## src/rtl/si_payload_pkg.sv

```systemverilog
// Shared types and constants for the time-tag payload extraction stage.
package si_payload_pkg;
  typedef enum logic {HDR, PAYLOAD} payload_state_t;

  localparam int TAG_WIDTH     = 64;
  localparam int TAGS_PER_BEAT = 2;
  localparam int DATA_W        = TAG_WIDTH * TAGS_PER_BEAT;
  localparam int KEEP_W        = DATA_W / 8;

  localparam logic [15:0] KEEP_ONE_TAG  = 16'h00FF;
  localparam logic [15:0] KEEP_TWO_TAGS = 16'hFFFF;

  localparam int HEADER_WORDS_DEFAULT = 2;
  localparam int SEQ_LSB_DEFAULT      = 64;

  // A payload beat must carry either one whole tag or two.
  function automatic logic keep_aligned(input logic [15:0] keep);
    return (keep == KEEP_ONE_TAG) || (keep == KEEP_TWO_TAGS);
  endfunction
endpackage

```

## src/rtl/si_axis_skid_slice.sv

```systemverilog
// Generic 2-entry AXI-Stream register slice: main + skid register, registered upstream ready.
module si_axis_skid_slice #(
  parameter int DATA_W = 128,
  parameter int KEEP_W = 16
) (
  input  logic              clk,
  input  logic              rst,
  input  logic              in_valid,
  output logic              in_ready,
  input  logic [DATA_W-1:0] in_data,
  input  logic [KEEP_W-1:0] in_keep,
  input  logic              in_last,
  output logic              out_valid,
  input  logic              out_ready,
  output logic [DATA_W-1:0] out_data,
  output logic [KEEP_W-1:0] out_keep,
  output logic              out_last
);
  logic              skid_valid;
  logic [DATA_W-1:0] skid_data;
  logic [KEEP_W-1:0] skid_keep;
  logic              skid_last;
  logic              in_fire, main_free;

  assign in_fire   = in_valid && in_ready;
  assign main_free = !out_valid || out_ready;

  // in_ready always mirrors !skid_valid, so a full skid never sees an input fire.
  always_ff @(posedge clk) begin
    if (rst) begin
      out_valid  <= 1'b0;
      skid_valid <= 1'b0;
      in_ready   <= 1'b1;
      out_data   <= '0;
      out_keep   <= '0;
      out_last   <= 1'b0;
      skid_data  <= '0;
      skid_keep  <= '0;
      skid_last  <= 1'b0;
    end else if (main_free) begin
      if (skid_valid) begin
        out_valid  <= 1'b1;
        out_data   <= skid_data;
        out_keep   <= skid_keep;
        out_last   <= skid_last;
        skid_valid <= 1'b0;
        in_ready   <= 1'b1;
      end else begin
        out_valid <= in_fire;
        if (in_fire) begin
          out_data <= in_data;
          out_keep <= in_keep;
          out_last <= in_last;
        end
      end
    end else if (in_fire) begin
      skid_valid <= 1'b1;
      skid_data  <= in_data;
      skid_keep  <= in_keep;
      skid_last  <= in_last;
      in_ready   <= 1'b0;
    end
  end
endmodule

```

## src/rtl/si_payload_extractor.sv

```systemverilog
// Strips header beats from time-tag packets, captures the sequence number and
// forwards payload beats through a registered slice.
module si_payload_extractor
  import si_payload_pkg::*;
#(
  parameter int HEADER_WORDS = HEADER_WORDS_DEFAULT,  // 2 or 3
  parameter int SEQ_WORD     = 1,
  parameter int SEQ_LSB      = SEQ_LSB_DEFAULT
) (
  input  logic              clk,
  input  logic              rst,
  input  logic              s_axis_tvalid,
  output logic              s_axis_tready,
  input  logic [DATA_W-1:0] s_axis_tdata,
  input  logic [KEEP_W-1:0] s_axis_tkeep,
  input  logic              s_axis_tlast,
  output logic              m_axis_tvalid,
  input  logic              m_axis_tready,
  output logic [DATA_W-1:0] m_axis_tdata,
  output logic [KEEP_W-1:0] m_axis_tkeep,
  output logic              m_axis_tlast,
  output logic              m_axis_tuser,
  output logic [31:0]       seq_number,
  output logic              seq_valid,
  output logic              runt_packet,
  output logic              misaligned_tag,
  output logic [31:0]       packet_count
);
  localparam logic [1:0] LAST_HDR = 2'(HEADER_WORDS - 1);
  localparam logic [1:0] SEQ_IDX  = 2'(SEQ_WORD);

  payload_state_t state;
  logic [1:0]     word_idx;
  logic           first_payload;
  logic           accept, fwd_valid;

  assign accept       = s_axis_tvalid && s_axis_tready;
  assign fwd_valid    = s_axis_tvalid && (state == PAYLOAD);
  assign m_axis_tuser = 1'b0;

  // Header beats are gated only by the slice's ready, never by downstream.
  si_axis_skid_slice #(.DATA_W(DATA_W), .KEEP_W(KEEP_W)) u_slice (
    .clk       (clk),
    .rst       (rst),
    .in_valid  (fwd_valid),
    .in_ready  (s_axis_tready),
    .in_data   (s_axis_tdata),
    .in_keep   (s_axis_tkeep),
    .in_last   (s_axis_tlast),
    .out_valid (m_axis_tvalid),
    .out_ready (m_axis_tready),
    .out_data  (m_axis_tdata),
    .out_keep  (m_axis_tkeep),
    .out_last  (m_axis_tlast)
  );

  always_ff @(posedge clk) begin
    if (rst) begin
      state          <= HDR;
      word_idx       <= '0;
      first_payload  <= 1'b0;
      seq_number     <= '0;
      seq_valid      <= 1'b0;
      runt_packet    <= 1'b0;
      misaligned_tag <= 1'b0;
      packet_count   <= '0;
    end else begin
      seq_valid      <= 1'b0;
      runt_packet    <= 1'b0;
      misaligned_tag <= 1'b0;
      if (accept) begin
        case (state)
          HDR: begin
            // Captured even if this packet turns out to be a runt.
            if (word_idx == SEQ_IDX) begin
              seq_number <= s_axis_tdata[SEQ_LSB +: 32];
              seq_valid  <= 1'b1;
            end
            if (s_axis_tlast) begin
              runt_packet <= 1'b1;
              word_idx    <= '0;
            end else if (word_idx == LAST_HDR) begin
              state         <= PAYLOAD;
              word_idx      <= '0;
              first_payload <= 1'b1;
            end else begin
              word_idx <= word_idx + 2'd1;
            end
          end
          PAYLOAD: begin
            misaligned_tag <= !keep_aligned(s_axis_tkeep);
            if (first_payload) begin
              packet_count  <= packet_count + 32'd1;
              first_payload <= 1'b0;
            end
            if (s_axis_tlast) state <= HDR;
          end
          default: state <= HDR;
        endcase
      end
    end
  end
endmodule

```

## config.mk

```make
export PLATFORM = ihp-sg13g2
export DESIGN_NAME = si_payload_extractor
export DESIGN_NICKNAME = d
export VERILOG_FILES = /design/src/rtl/si_payload_pkg.sv /design/src/rtl/si_axis_skid_slice.sv /design/src/rtl/si_payload_extractor.sv
export SDC_FILE = /design/constraint.sdc
export NUM_CORES = 1
export LEC_CHECK = 0
export ABC_AREA = 1
export ABC_CLOCK_PERIOD_IN_PS = 4450
export BUFFER_PORTS_ARGS = -buffer_cell sg13g2_buf_2
export CAP_MARGIN = 20
export CORE_MARGIN = 18
export CORE_UTILIZATION = 30
export DETAILED_ROUTE_END_ITERATION = 10
export SLEW_MARGIN = 20
export SYNTH_ARGS = -nofsm -noshare
export SYNTH_HDL_FRONTEND = slang
export SYNTH_SLANG_ARGS = --single-unit
export TNS_END_PERCENT = 30
```

## constraint.sdc

```tcl
create_clock -name clk -period 4.45 [get_ports clk]
set_clock_uncertainty 0.2 [all_clocks]
set_input_delay 0.89 -clock clk [delete_from_list [all_inputs] [get_ports clk]]
set_output_delay 0.89 -clock clk [all_outputs]
set_load 0.01 [all_outputs]
```

==> tab_implementation.tex, run 1 <==
\begin{tabular}{lr}
\hline
Metric & Value \\
\hline
\multicolumn{2}{l}{\textbf{Worst hold path}} \\
Hold Path Class & flop to flop \\
Worst Hold Path Cells & 2 \\
\multicolumn{2}{l}{\textbf{Power}} \\
Net switching power & 1.196 mW \\
Power per standard cell area & 197.2 mW/mm\^{}2 \\
Proportion of power drawn by the clock network & 37.2\% \\
Reg power frac & 58.8\% \\
Cell internal power dissipation & 6.473 mW \\
Sw Ratio & 15.58\% \\
Leakage power figure & 3956 nW \\
Largest voltage drop on the vdd net & 5.240 mV \\
Share of total power in combinational logic & 4.1\% \\
Total power of the final layout & 7.673 mW \\
\multicolumn{2}{l}{\textbf{Clocking}} \\
Number of instances resized during post-cts repair & 0 \\
Clock tree sinks & 364 \\
Largest buffer count on any clock path & 3 \\
Clock tree from TritonCTS & built \\
Post CTS Setup Buffer Count & 0 \\
Inserted Clock Buffers & 55 \\
Cell chosen for the clock root & buf\_16 \\
Post-CTS Hold Fix Bufs & 0 \\
Clock transition at the registers of the reported paths & 0.03 ns \\
H-tree levels & 3 \\
Skew-Pair Late Insertion Delay & 0.28 ns \\
\multicolumn{2}{l}{\textbf{Logic synthesis}} \\
Seq/Total Area, Yosys & 59.61\% \\
Flop and latch count out of synthesis & 364 \\
Mapped cell area & 0.02991 mm\^{}2 \\
Post-Syn Area per Cell & 16.48 um\^{}2 \\
Synth Flop Type & dfrbpq\_1 \\
Distinct cell type count after synthesis & 21 \\
Synth Instances & 1815 \\
Yosys warnings & 1 \\
\multicolumn{2}{l}{\textbf{Routing}} \\
Antenna-violating nets left & 0 \\
DRC violation count after routing & 0 \\
Violation count after the first detailed-route iteration & 475 \\
Via-per-instance ratio & 5.144 \\
Average wire per standard cell & 25.58 um \\
Routed WL & 68150 um \\
Via total after detailed routing & 13700 \\
Pre-antenna DRT Iters & 4 \\
\multicolumn{2}{l}{\textbf{STA}} \\
Slew of the pin with the lowest slew margin & 0.4395 ns \\
Number of endpoints with negative hold slack in the final report & 0 \\
Worst slew margin & 82.47\% \\
Accumulated negative setup slack & 0 ns \\
RSZ-0062 raised after global routing & no \\
Tcrit/Tclk final & 60.60\% \\
Max Clock Freq & 370.8 MHz \\
Total setup violations reported at the end of the flow & 0 \\
Max-fanout violation count & 0 \\
Crit path time final & 2.697 ns \\
Count of final max-slew check failures & 0 \\
\multicolumn{2}{l}{\textbf{Floorplan}} \\
Die outline height & 351.8 um \\
Row count & 83 \\
Area of the die & 0.1237 mm\^{}2 \\
Horizontal die dimension & 351.8 um \\
Core region area & 0.09894 mm\^{}2 \\
Number of tap instances & 0 \\
IO Count & 364 \\
Initial standard-cell utilization of the core & 30.23\% \\
\multicolumn{2}{l}{\textbf{Worst setup path}} \\
Maximum net fanout on the critical path & 8 \\
Worst setup SP type & input port \\
Worst reg-to-reg path cell count & 10 \\
Crit Path Class & input port to flop \\
CP Cell Sequence & buf\_2 > nand2\_2 > nor2\_1 > nor2\_1 > nor2\_1 > buf\_1 > buf\_1 > buf\_1 > buf\_1 > o21ai\_1 > a21oi\_1 \\
Required time of the worst setup path & 4.41 ns \\
Critical Path Slowest Stage Cell & nor2\_1 \\
Buffering stage count on the worst path with inverters included & 5 \\
Max incr delay on CP & 0.36 ns \\
Crit. path cell count & 11 \\
Top Family by Delay on Critical Path & buffers and inverters \\
Endpoint kind of the worst setup timing path & flop \\
Arr. time, crit path & 2.65 ns \\
CP most frequent cell & buf\_1 \\
\multicolumn{2}{l}{\textbf{Placed design}} \\
GPL Wtd Cong & 0.5816 \\
Number of port buffers & 362 \\
Detailed placement HPWL & 54980 um \\
\multicolumn{2}{l}{\textbf{Layout}} \\
Share of the core filled with cells in the final layout & 39.33\% \\
P\&R area growth vs syn & 30.08\% \\
Fraction of layout cells with a size suffix above 1 & 16.40\% \\
Diodes inserted & 0 \\
Nets@finish & 2812 \\
Highest-count cells in the layout ignoring fill and taps & 480 x a21oi\_1, 364 x dfrbpq\_1, 364 x tiehi, 364 x buf\_2, 328 x o21ai\_1 \\
Commonest non-fill, non-tap cell in the layout & a21oi\_1 \\
\multicolumn{2}{l}{\textbf{Global routing}} \\
Vias in the first global route & 14690 \\
Global-route total usage across every layer & 7.036\% \\
Largest net degree at the start of global routing & 9 \\
Global route total overflow & 0 \\
Global-route wire length before repair & 100900 um \\
Number of antenna violations at the first check in global routing & 0 \\
\multicolumn{2}{l}{\textbf{Flow run}} \\
Number of maximum-capacitance violations & 0 \\
\multicolumn{2}{l}{\textbf{Outcome}} \\
Outcome & complete, no violations \\
\hline
\end{tabular}
per-layer routing:
layer | vias to the layer above | wire [um] | GRT usage (%)
Metal1 | 7708 | - | -
Metal2 | 5915 | 28080 | 12.69
Metal3 | 81 | 39810 | 15.10
Metal4 | 0 | 268 | 0
Metal5 | - | 0 | 0
synth_stat cells, drive strengths merged (2+ instances only):
library cell	count	area (um^2)
a21oi	480	4355
dfrbpq	364	17830
o21ai	328	2976
inv	215	1172
buf	149	1081
nor2b	145	1326
nor2	47	352.0
nor3	35	353.8
nand2	22	170.6
nand3	9	81.65
nand4	8	87.09
and2	6	54.43
nor4	3	32.66
and3	2	25.40
worst reg2reg max path, stage by stage, from the launching register on:
cell,delay (ns)
dfrbpq_1,0.22
nand2_2,0.10
nor2_1,0.14
nor2_1,0.09
nor2_1,0.36
buf_1,0.27
buf_1,0.20
buf_1,0.19
buf_1,0.21
o21ai_1,0.09
a21oi_1,0.07
power by group through the flow:
| stage | Combinational, mW | Clock [mW] | Sequential, mW |
|---|---|---|---|
| finish | 0.311 | 2.85 | 4.51 |
| detailed placement | 0.306 | 0 | 4.54 |
| CTS | 0.308 | 2.91 | 4.51 |
| global route | 0.350 | 3.02 | 4.51 |
| floorplan | 0.154 | 0 | 4.55 |
| global placement | 0.305 | 0 | 4.54 |
worst paths after layout:
| kind | start | endpoint | slack [ns] |
|---|---|---|---|
| max | s_axis_tvalid | u_slice.out_data[36]$_SDFFE_PP0P_ | 1.75 |
| max reg2reg | u_slice.in_ready$_SDFFE_PP1P_ | u_slice.out_data[36]$_SDFFE_PP0P_ | 2.19 |
| min reg2reg | u_slice.skid_data[84]$_SDFFE_PP0P_ | u_slice.skid_data[84]$_SDFFE_PP0P_ | 0.08 |
| min | u_slice.skid_data[84]$_SDFFE_PP0P_ | u_slice.skid_data[84]$_SDFFE_PP0P_ | 0.08 |
sequential cells by signal, summed over array words and instances, names as in the netlist:
| signal | cells |
|---|---|
| first_payload | 1 |
| misaligned_tag | 1 |
| packet_count | 32 |
| runt_packet | 1 |
| seq_number | 32 |
| seq_valid | 1 |
| state | 1 |
| u_slice.in_ready | 1 |
| u_slice.out_data | 128 |
| u_slice.out_keep | 16 |
| u_slice.out_last | 1 |
| u_slice.out_valid | 1 |
| u_slice.skid_data | 128 |
| u_slice.skid_keep | 16 |
| u_slice.skid_last | 1 |
| u_slice.skid_valid | 1 |
| word_idx | 2 |
kinds of logic after synthesis:
logic type             after synthesis  synth area share (%)
AOI/OAI and AO/OA                  808                 24.50
DFF                                364                 59.61
buffers and inverters              364                 7.533
and+or+nand+nor                    277                 8.304
other                                2               0.04852
stage by stage:
stage	hold slack, ns	cells	setup WS, ns	area (um^2)
3_3_place_gp	0.07585	2606	1.516	36320
4_1_cts	0.08640	2664	1.799	38910
6_report	0.08322	2664	1.753	38910
3_5_place_dp	0.07832	2606	1.450	36320
2_1_floorplan	0.06656	2178	1.941	32550
5_1_grt	0.09697	2664	1.611	38910
cell type report:
type	count	area (um^2)
flip-flops and latches	364	17830
clock inverters	1	10.89
tie cells	365	2649
fillers	6170	60030
repair buffers	577	4848
multi-input cells	1085	9814
clock buffers	57	2586
inverters	215	1172
(Power assumes the default switching activity.)
==> run 2: changes to the inputs <==
--- a/config.mk
+++ b/config.mk
@@ -6,7 +6,7 @@
 export NUM_CORES = 1
 export LEC_CHECK = 0
 export ABC_AREA = 1
-export ABC_CLOCK_PERIOD_IN_PS = 4450
+export ABC_CLOCK_PERIOD_IN_PS = 2800
 export BUFFER_PORTS_ARGS = -buffer_cell sg13g2_buf_2
 export CAP_MARGIN = 20
 export CORE_MARGIN = 18
==> constraint.sdc (replaced) <==
create_clock -name clk -period 2.8 [get_ports clk]
set_clock_uncertainty 0.2 [all_clocks]
set_input_delay 0.56 -clock clk [delete_from_list [all_inputs] [get_ports clk]]
set_output_delay 0.56 -clock clk [all_outputs]
set_load 0.01 [all_outputs]
==> run 2 against run 1 <==
Combinational power rose by 60%. Worst hold slack got worse by 0.00098 ns. Global-route usage about the same. Count of clock-buffer cells in the layout did not move. Die area unchanged. Critical path depth up 1. Setup slack lost 1.2 ns.
==> tab_implementation.tex, run 2 (synthesis gave the netlist of run 1 again) <==
\begin{tabular}{lr}
\hline
Metric & Value \\
\hline
\multicolumn{2}{l}{\textbf{Outcome}} \\
Outcome & complete, no violations \\
\multicolumn{2}{l}{\textbf{Worst setup path}} \\
Register-to-Register Setup Slack & 0.65 ns (-1.54 ns) \\
Launching element of the worst setup path & s\_axis\_tvalid \\
Worst setup SP type & input port \\
Launch point of the worst reg-to-reg path & u\_slice.in\_ready\$\_SDFFE\_PP1P\_ \\
Maximum net fanout on the critical path & 6 (-2) \\
Crit Path Class & input port to flop \\
Worst reg-to-reg path cell count & 11 (+1) \\
Critical Path Slowest Stage Cell & nor3\_2 \\
Endpoint kind of the worst setup timing path & flop \\
Required time of the worst setup path & 2.76 ns (-1.65 ns) \\
Reg-to-reg endpoint & packet\_count[24]\$\_SDFFE\_PP0P\_ \\
Arr. time, crit path & 2.21 ns (-0.44 ns) \\
Max incr delay on CP & 0.21 ns (-0.15 ns) \\
CP endpoint & packet\_count[24]\$\_SDFFE\_PP0P\_ \\
CP Cell Sequence & buf\_2 > nand2\_2 > nor3\_2 > nand3\_1 > nor3\_2 > nand3\_1 > nor3\_2 > nand3\_1 > nor3\_2 > nand3\_1 > nand2\_1 > nor2b\_2 \\
\multicolumn{2}{l}{\textbf{Clocking}} \\
Clock tree from TritonCTS & built \\
Clock tree sinks & 364 (unchanged) \\
Post-CTS Hold Fix Bufs & 0 (unchanged) \\
H-tree levels & 3 (unchanged) \\
Skew-Pair Late Insertion Delay & 0.28 ns (about the same) \\
Post CTS Setup Buffer Count & 0 (unchanged) \\
Cell chosen for the clock root & buf\_16 \\
Inserted Clock Buffers & 55 (unchanged) \\
Largest buffer count on any clock path & 3 (unchanged) \\
Clock transition at the registers of the reported paths & 0.02 ns (about the same) \\
Number of instances resized during post-cts repair & 0 (unchanged) \\
\multicolumn{2}{l}{\textbf{Global routing}} \\
Vias in the first global route & 14710 (+0.15\%) \\
Global-route total usage across every layer & 7.059\% (+0.023 points) \\
Global route total overflow & 0 (unchanged) \\
Number of antenna violations at the first check in global routing & 1 (+1) \\
Largest net degree at the start of global routing & 9 (unchanged) \\
Global-route wire length before repair & 101400 um (+0.44\%) \\
\multicolumn{2}{l}{\textbf{Floorplan}} \\
Row count & 83 (unchanged) \\
Die outline height & 351.8 um (unchanged) \\
Area of the die & 0.1237 mm\^{}2 (unchanged) \\
Horizontal die dimension & 351.8 um (unchanged) \\
IO Count & 364 (unchanged) \\
Number of tap instances & 0 (unchanged) \\
Initial standard-cell utilization of the core & 30.23\% (unchanged) \\
Core region area & 0.09894 mm\^{}2 (unchanged) \\
\multicolumn{2}{l}{\textbf{Routing}} \\
DRC violation count after routing & 0 (unchanged) \\
Via total after detailed routing & 13770 (+0.46\%) \\
Antenna-violating nets left & 0 (unchanged) \\
Average wire per standard cell & 25.49 um (-0.37\%) \\
Pre-antenna DRT Iters & 4 (unchanged) \\
Routed WL & 68280 um (+0.19\%) \\
Violation count after the first detailed-route iteration & 551 (+16\%) \\
Via-per-instance ratio & 5.139 (-0.10\%) \\
\multicolumn{2}{l}{\textbf{STA}} \\
Crit path time final & 2.257 ns \\
Number of endpoints with negative hold slack in the final report & 0 (unchanged) \\
Max-fanout violation count & 0 (unchanged) \\
Count of final max-slew check failures & 0 (unchanged) \\
Total setup violations reported at the end of the flow & 0 (unchanged) \\
Worst slew margin & 87.29\% (+4.8 points) \\
Max Clock Freq & 443.0 MHz \\
Accumulated negative setup slack & 0 ns (unchanged) \\
Slew of the pin with the lowest slew margin & 0.3186 ns (-0.1210 ns) \\
RSZ-0062 raised after global routing & no \\
Tcrit/Tclk final & 80.62\% \\
\multicolumn{2}{l}{\textbf{Layout}} \\
Area of the multi-input gates & 0.009814 mm\^{}2 (unchanged) \\
Commonest non-fill, non-tap cell in the layout & a21oi\_1 \\
Biggest regs & u\_slice.out\_data (128), u\_slice.skid\_data (128) \\
Fillcell total & 6228 (+0.94\%) \\
P\&R area growth vs syn & 30.82\% \\
Nets@finish & 2827 (+0.53\%) \\
Highest-count cells in the layout ignoring fill and taps & 480 x a21oi\_1, 375 x buf\_2, 364 x dfrbpq\_1, 364 x tiehi, 328 x o21ai\_1 \\
Diodes inserted & 0 (unchanged) \\
Area taken by flip-flops and latches & 0.01783 mm\^{}2 (unchanged) \\
Fraction of layout cells with a size suffix above 1 & 17.06\% (+0.65 points) \\
\multicolumn{2}{l}{\textbf{Power}} \\
Largest voltage drop on the vdd net & 6.041 mV (+15\%) \\
Leakage power figure & 3931 nW (-0.64\%) \\
Power per standard cell area & 312.0 mW/mm\^{}2 (+58\%) \\
Total power of the final layout & 12.21 mW (+59\%) \\
\multicolumn{2}{l}{\textbf{Placed design}} \\
Detailed placement HPWL & 55100 um (+0.22\%) \\
GPL Wtd Cong & 0.5858 (+0.72\%) \\
Number of port buffers & 362 (unchanged) \\
\multicolumn{2}{l}{\textbf{Flow run}} \\
Number of maximum-capacitance violations & 0 (unchanged) \\
\multicolumn{2}{l}{\textbf{Worst hold path}} \\
Beginning of the worst hold path & seq\_number[11]\$\_SDFFE\_PP0P\_ \\
Hold Path Class & flop to flop \\
\hline
\end{tabular}
run 2: cell count changes in the layout (fill, tap and decap cells not counted), sizes merged:
| cell | previous run | this run |
|---|---|---|
| buf | 634 | 649 |
run 2: worst min path at each step:
stage / endpoint / slack, ns / depth (start not counted)
final: seq_number[11]$_SDFFE_PP0P_ / 0.08 / 2
after global routing: seq_number[14]$_SDFFE_PP0P_ / 0.1 / 2
after CTS: u_slice.skid_data[75]$_SDFFE_PP0P_ / 0.09 / 2
after detailed placement: u_slice.skid_data[75]$_SDFFE_PP0P_ / 0.08 / 2
after global placement: seq_number[23]$_SDFFE_PP0P_ / 0.08 / 2
after floorplan: u_slice.skid_data[127]$_SDFFE_PP0P_ / 0.07 / 2
run 2: critical path, delay by kind of cell:
kind / cells / cell delay, ns
AND/OR/NAND/NOR: 11 / 1.61
buffers and inverters: 1 / 0.06
run 2: metrics by stage:
step                cell area, um^2  instances  util [%]  hold WS [ns]  worst slack [ns]
finish                        39130       2679     39.55       0.08224            0.5425
detailed placement            36540       2621     36.93       0.07844            0.2601
CTS                           39130       2679     39.55       0.08605            0.5966
global placement              36540       2621     36.93       0.07541            0.2881
global route                  39130       2679     39.55       0.09560            0.3987
floorplan                     32550       2178         -       0.06656            0.6211
run 2: per-layer routing:
layer   vias to the layer above  global-route usage [%]  wire, um
Metal1                     7747                       -         -
Metal2                     5952                   12.88     28650
Metal3                       66                   15.02     39440
Metal4                        2                       0       181
Metal5                        -                       0        14
run 2: area by class of cell:
| cell class | instances | share of cell area (%) |
|---|---|---|
| inverter | 215 | 2.995 |
| timing repair buffer | 592 | 12.95 |
| clock buffer | 57 | 6.607 |
| clock inverter | 1 | 0.02782 |
| multi-input combinational | 1085 | 25.08 |
| sequential | 364 | 45.57 |
| tie | 365 | 6.769 |
run 2: power breakdown:
group / total [mW] / internal, mW / switching [mW]
Clock: 4.55 / 2.96 / 1.58
Combinational: 0.498 / 0.193 / 0.304
Sequential: 7.16 / 7.14 / 0.0271
==> run 3: changes to the inputs <==
--- a/config.mk
+++ b/config.mk
@@ -6,7 +6,7 @@
 export NUM_CORES = 1
 export LEC_CHECK = 0
 export ABC_AREA = 1
-export ABC_CLOCK_PERIOD_IN_PS = 2800
+export ABC_CLOCK_PERIOD_IN_PS = 2300
 export BUFFER_PORTS_ARGS = -buffer_cell sg13g2_buf_2
 export CAP_MARGIN = 20
 export CORE_MARGIN = 18
==> constraint.sdc (replaced) <==
create_clock -name clk -period 2.3 [get_ports clk]
set_clock_uncertainty 0.2 [all_clocks]
set_input_delay 0.46 -clock clk [delete_from_list [all_inputs] [get_ports clk]]
set_output_delay 0.46 -clock clk [all_outputs]
set_load 0.01 [all_outputs]
==> run 3 against run 2 <==
Die area did not move. Routed wire length increased by 2.0%. Largest power group unchanged. Power up 22%. Clock power rose by 22%. Count of clock-buffer cells in the layout did not move. First-iteration DRC count is 5.3% higher. Design area increased by 0.73%. Worst hold slack improved by 0.0019 ns. Highest routed layer unchanged. Flip-flop and latch count unchanged. Setup slack worse by 0.25 ns. Via count rose by 0.66%. Cell count is 1.2% higher.
==> tab_implementation.tex, run 3 (synthesis gave the netlist of run 1 again) <==
\begin{tabular}{lr}
\hline
Metric & Value \\
\hline
\multicolumn{2}{l}{\textbf{STA}} \\
Worst slew margin & 88.66\% (+1.4 points) \\
Slew of the pin with the lowest slew margin & 0.2843 ns (-0.03425 ns) \\
Max Clock Freq & 498.0 MHz \\
Total setup violations reported at the end of the flow & 0 (unchanged) \\
Number of endpoints with negative hold slack in the final report & 0 (unchanged) \\
Max-fanout violation count & 0 (unchanged) \\
RSZ-0062 raised after global routing & no \\
Count of final max-slew check failures & 0 (unchanged) \\
Accumulated negative setup slack & 0 ns (unchanged) \\
Tcrit/Tclk final & 87.31\% \\
Crit path time final & 2.008 ns \\
\multicolumn{2}{l}{\textbf{Routing}} \\
Via-per-instance ratio & 5.112 (-0.53\%) \\
DRC violation count after routing & 0 (unchanged) \\
Metal2 routed wirelength after detailed routing & 29760 um (+3.9\%) \\
Detail Route Metal4 WL & 227 um (+25\%) \\
Average wire per standard cell & 25.68 um (+0.76\%) \\
Wire length on Metal3 & 39620 um (+0.46\%) \\
Violation count after the first detailed-route iteration & 580 (+5.3\%) \\
Antenna-violating nets left & 0 (unchanged) \\
Via total after detailed routing & 13860 (+0.66\%) \\
Routed WL & 69630 um (+2.0\%) \\
Pre-antenna DRT Iters & 5 (+1) \\
\multicolumn{2}{l}{\textbf{Worst setup path}} \\
Register-to-Register Setup Slack & 0.31 ns (-0.34 ns) \\
Arr. time, crit path & 1.97 ns (-0.24 ns) \\
Worst setup SP type & input port \\
Max incr delay on CP & 0.22 ns (about the same) \\
CP most frequent cell & nand3\_1 \\
Launch point of the worst reg-to-reg path & u\_slice.in\_ready\$\_SDFFE\_PP1P\_ \\
CP Cell Sequence & buf\_2 > nand2\_2 > nor3\_2 > buf\_1 > nand3\_1 > nor2\_1 > nand3\_1 > nor3\_1 > nand4\_1 > nor3\_2 > nand3\_1 > nand2\_1 > nor2\_1 \\
Required time of the worst setup path & 2.26 ns (-0.50 ns) \\
Worst reg-to-reg path cell count & 12 (+1) \\
Crit Path Class & input port to flop \\
Launching element of the worst setup path & s\_axis\_tvalid \\
Maximum net fanout on the critical path & 5 (-1) \\
Critical Path Slowest Stage Cell & nand4\_1 \\
Endpoint kind of the worst setup timing path & flop \\
Reg-to-reg endpoint & packet\_count[31]\$\_SDFFE\_PP0P\_ \\
\multicolumn{2}{l}{\textbf{Placed design}} \\
Number of port buffers & 362 (unchanged) \\
GPL Wtd Cong & 0.5955 (+1.7\%) \\
Number of cells in the design after placement & 2653 (+1.2\%) \\
Detailed placement HPWL & 55970 um (+1.6\%) \\
\multicolumn{2}{l}{\textbf{Clocking}} \\
Inserted Clock Buffers & 55 (unchanged) \\
Clock transition at the registers of the reported paths & 0.02 ns (about the same) \\
Post-CTS Hold Fix Bufs & 0 (unchanged) \\
H-tree levels & 3 (unchanged) \\
Post CTS Setup Buffer Count & 0 (unchanged) \\
Number of instances resized during post-cts repair & 0 (unchanged) \\
Clock tree sinks & 364 (unchanged) \\
Cell chosen for the clock root & buf\_16 \\
Clock tree from TritonCTS & built \\
Skew-Pair Late Insertion Delay & 0.28 ns (about the same) \\
Largest buffer count on any clock path & 3 (unchanged) \\
\multicolumn{2}{l}{\textbf{Worst hold path}} \\
Sink of the worst hold path & u\_slice.skid\_data[7]\$\_SDFFE\_PP0P\_ \\
Worst Hold Path Cells & 2 (unchanged) \\
Beginning of the worst hold path & u\_slice.skid\_data[7]\$\_SDFFE\_PP0P\_ \\
Hold Path Class & flop to flop \\
\multicolumn{2}{l}{\textbf{Global routing}} \\
Vias in the first global route & 14860 (+1.0\%) \\
Number of antenna violations at the first check in global routing & 1 (unchanged) \\
Global route total overflow & 0 (unchanged) \\
Global-route wire length before repair & 103100 um (+1.7\%) \\
Largest net degree at the start of global routing & 9 (unchanged) \\
Global-route total usage across every layer & 7.188\% (+0.13 points) \\
\multicolumn{2}{l}{\textbf{Layout}} \\
Diodes inserted & 0 (unchanged) \\
P\&R area growth vs syn & 31.78\% \\
Highest-count cells in the layout ignoring fill and taps & 480 x a21oi\_1, 387 x buf\_2, 364 x dfrbpq\_1, 364 x tiehi, 328 x o21ai\_1 \\
Fillcell total & 6207 (-0.34\%) \\
Share of the core filled with cells in the final layout & 39.84\% (+0.29 points) \\
Non-filler instance count after layout & 2711 (+1.2\%) \\
Nets@finish & 2859 (+1.1\%) \\
Biggest regs & u\_slice.out\_data (128), u\_slice.skid\_data (128) \\
Commonest non-fill, non-tap cell in the layout & a21oi\_1 \\
Fraction of layout cells with a size suffix above 1 & 17.37\% (+0.32 points) \\
\multicolumn{2}{l}{\textbf{Power}} \\
Share of total power in combinational logic & 4.1\% (about the same) \\
Cell internal power dissipation & 12.54 mW (+22\%) \\
Proportion of power drawn by the clock network & 37.3\% (about the same) \\
Total power of the final layout & 14.89 mW (+22\%) \\
Power per standard cell area & 377.8 mW/mm\^{}2 (+21\%) \\
Largest voltage drop on the vdd net & 6.340 mV (+4.9\%) \\
Reg power frac & 58.6\% (about the same) \\
Sw Ratio & 15.77\% (+0.11 points) \\
Leakage power figure & 3920 nW (-0.27\%) \\
Net switching power & 2.348 mW (+23\%) \\
\multicolumn{2}{l}{\textbf{Floorplan}} \\
Number of tap instances & 0 (unchanged) \\
Core region area & 0.09894 mm\^{}2 (unchanged) \\
Initial standard-cell utilization of the core & 30.23\% (unchanged) \\
Area of the die & 0.1237 mm\^{}2 (unchanged) \\
Row count & 83 (unchanged) \\
Horizontal die dimension & 351.8 um (unchanged) \\
Die outline height & 351.8 um (unchanged) \\
IO Count & 364 (unchanged) \\
\multicolumn{2}{l}{\textbf{Outcome}} \\
Outcome & complete, no violations \\
\multicolumn{2}{l}{\textbf{Flow run}} \\
Number of maximum-capacitance violations & 0 (unchanged) \\
\hline
\end{tabular}
[run 3: cell type report]
type / instances / area, um^2 / area share (%)
inverter: 215 / 1172 / 2.973
sequential: 364 / 17830 / 45.24
timing repair buffer: 624 / 5356 / 13.59
multi-input combinational: 1085 / 9814 / 24.90
tie: 365 / 2649 / 6.720
clock buffer: 57 / 2586 / 6.559
clock inverter: 1 / 10.89 / 0.02762
[run 3: worst max path at each step]
stage,end,slack [ns],cells past startpoint
after global placement,packet_count[31]$_SDFFE_PP0P_,0.08,13
after CTS,packet_count[31]$_SDFFE_PP0P_,0.29,12
after floorplan,packet_count[24]$_SDFFE_PP0P_,0.22,11
final,packet_count[31]$_SDFFE_PP0P_,0.29,13
after global routing,packet_count[31]$_SDFFE_PP0P_,0.08,12
after detailed placement,packet_count[31]$_SDFFE_PP0P_,-0.002,13
[run 3: worst max-delay path, delay by kind of cell]
| kind | cells | cell delay (ns) |
|---|---|---|
| buffers and inverters | 2 | 0.20 |
| AND/OR/NAND/NOR | 11 | 1.32 |
[run 3: routing by layer]
metal   global-route usage, %  share of wire [%]  up-vias
Metal5                      0              0.020        -
Metal4                0.02043               0.33        2
Metal3                  14.94                 57       54
Metal2                  13.54                 43     6000
Metal1                      -                  -     7802
[run 3: power groups by stage]
stage	clock network [mW]	registers (mW)	logic [mW]
after floorplan	0	8.80	0.298
after global placement	0	8.79	0.604
after detailed placement	0	8.79	0.607
after CTS	5.65	8.72	0.610
after global routing	5.88	8.72	0.695
final	5.55	8.72	0.616
[run 3: metrics by stage]
stage          cell area (um^2)  setup WS [ns]  hold slack, ns
2_1_floorplan             32550         0.2211         0.06656
3_3_place_gp              36800        0.08005         0.07440
3_5_place_dp              36820      -0.001665         0.07806
4_1_cts                   39420         0.2913         0.08547
5_1_grt                   39420        0.07575         0.09341
6_report                  39420         0.2918         0.08410
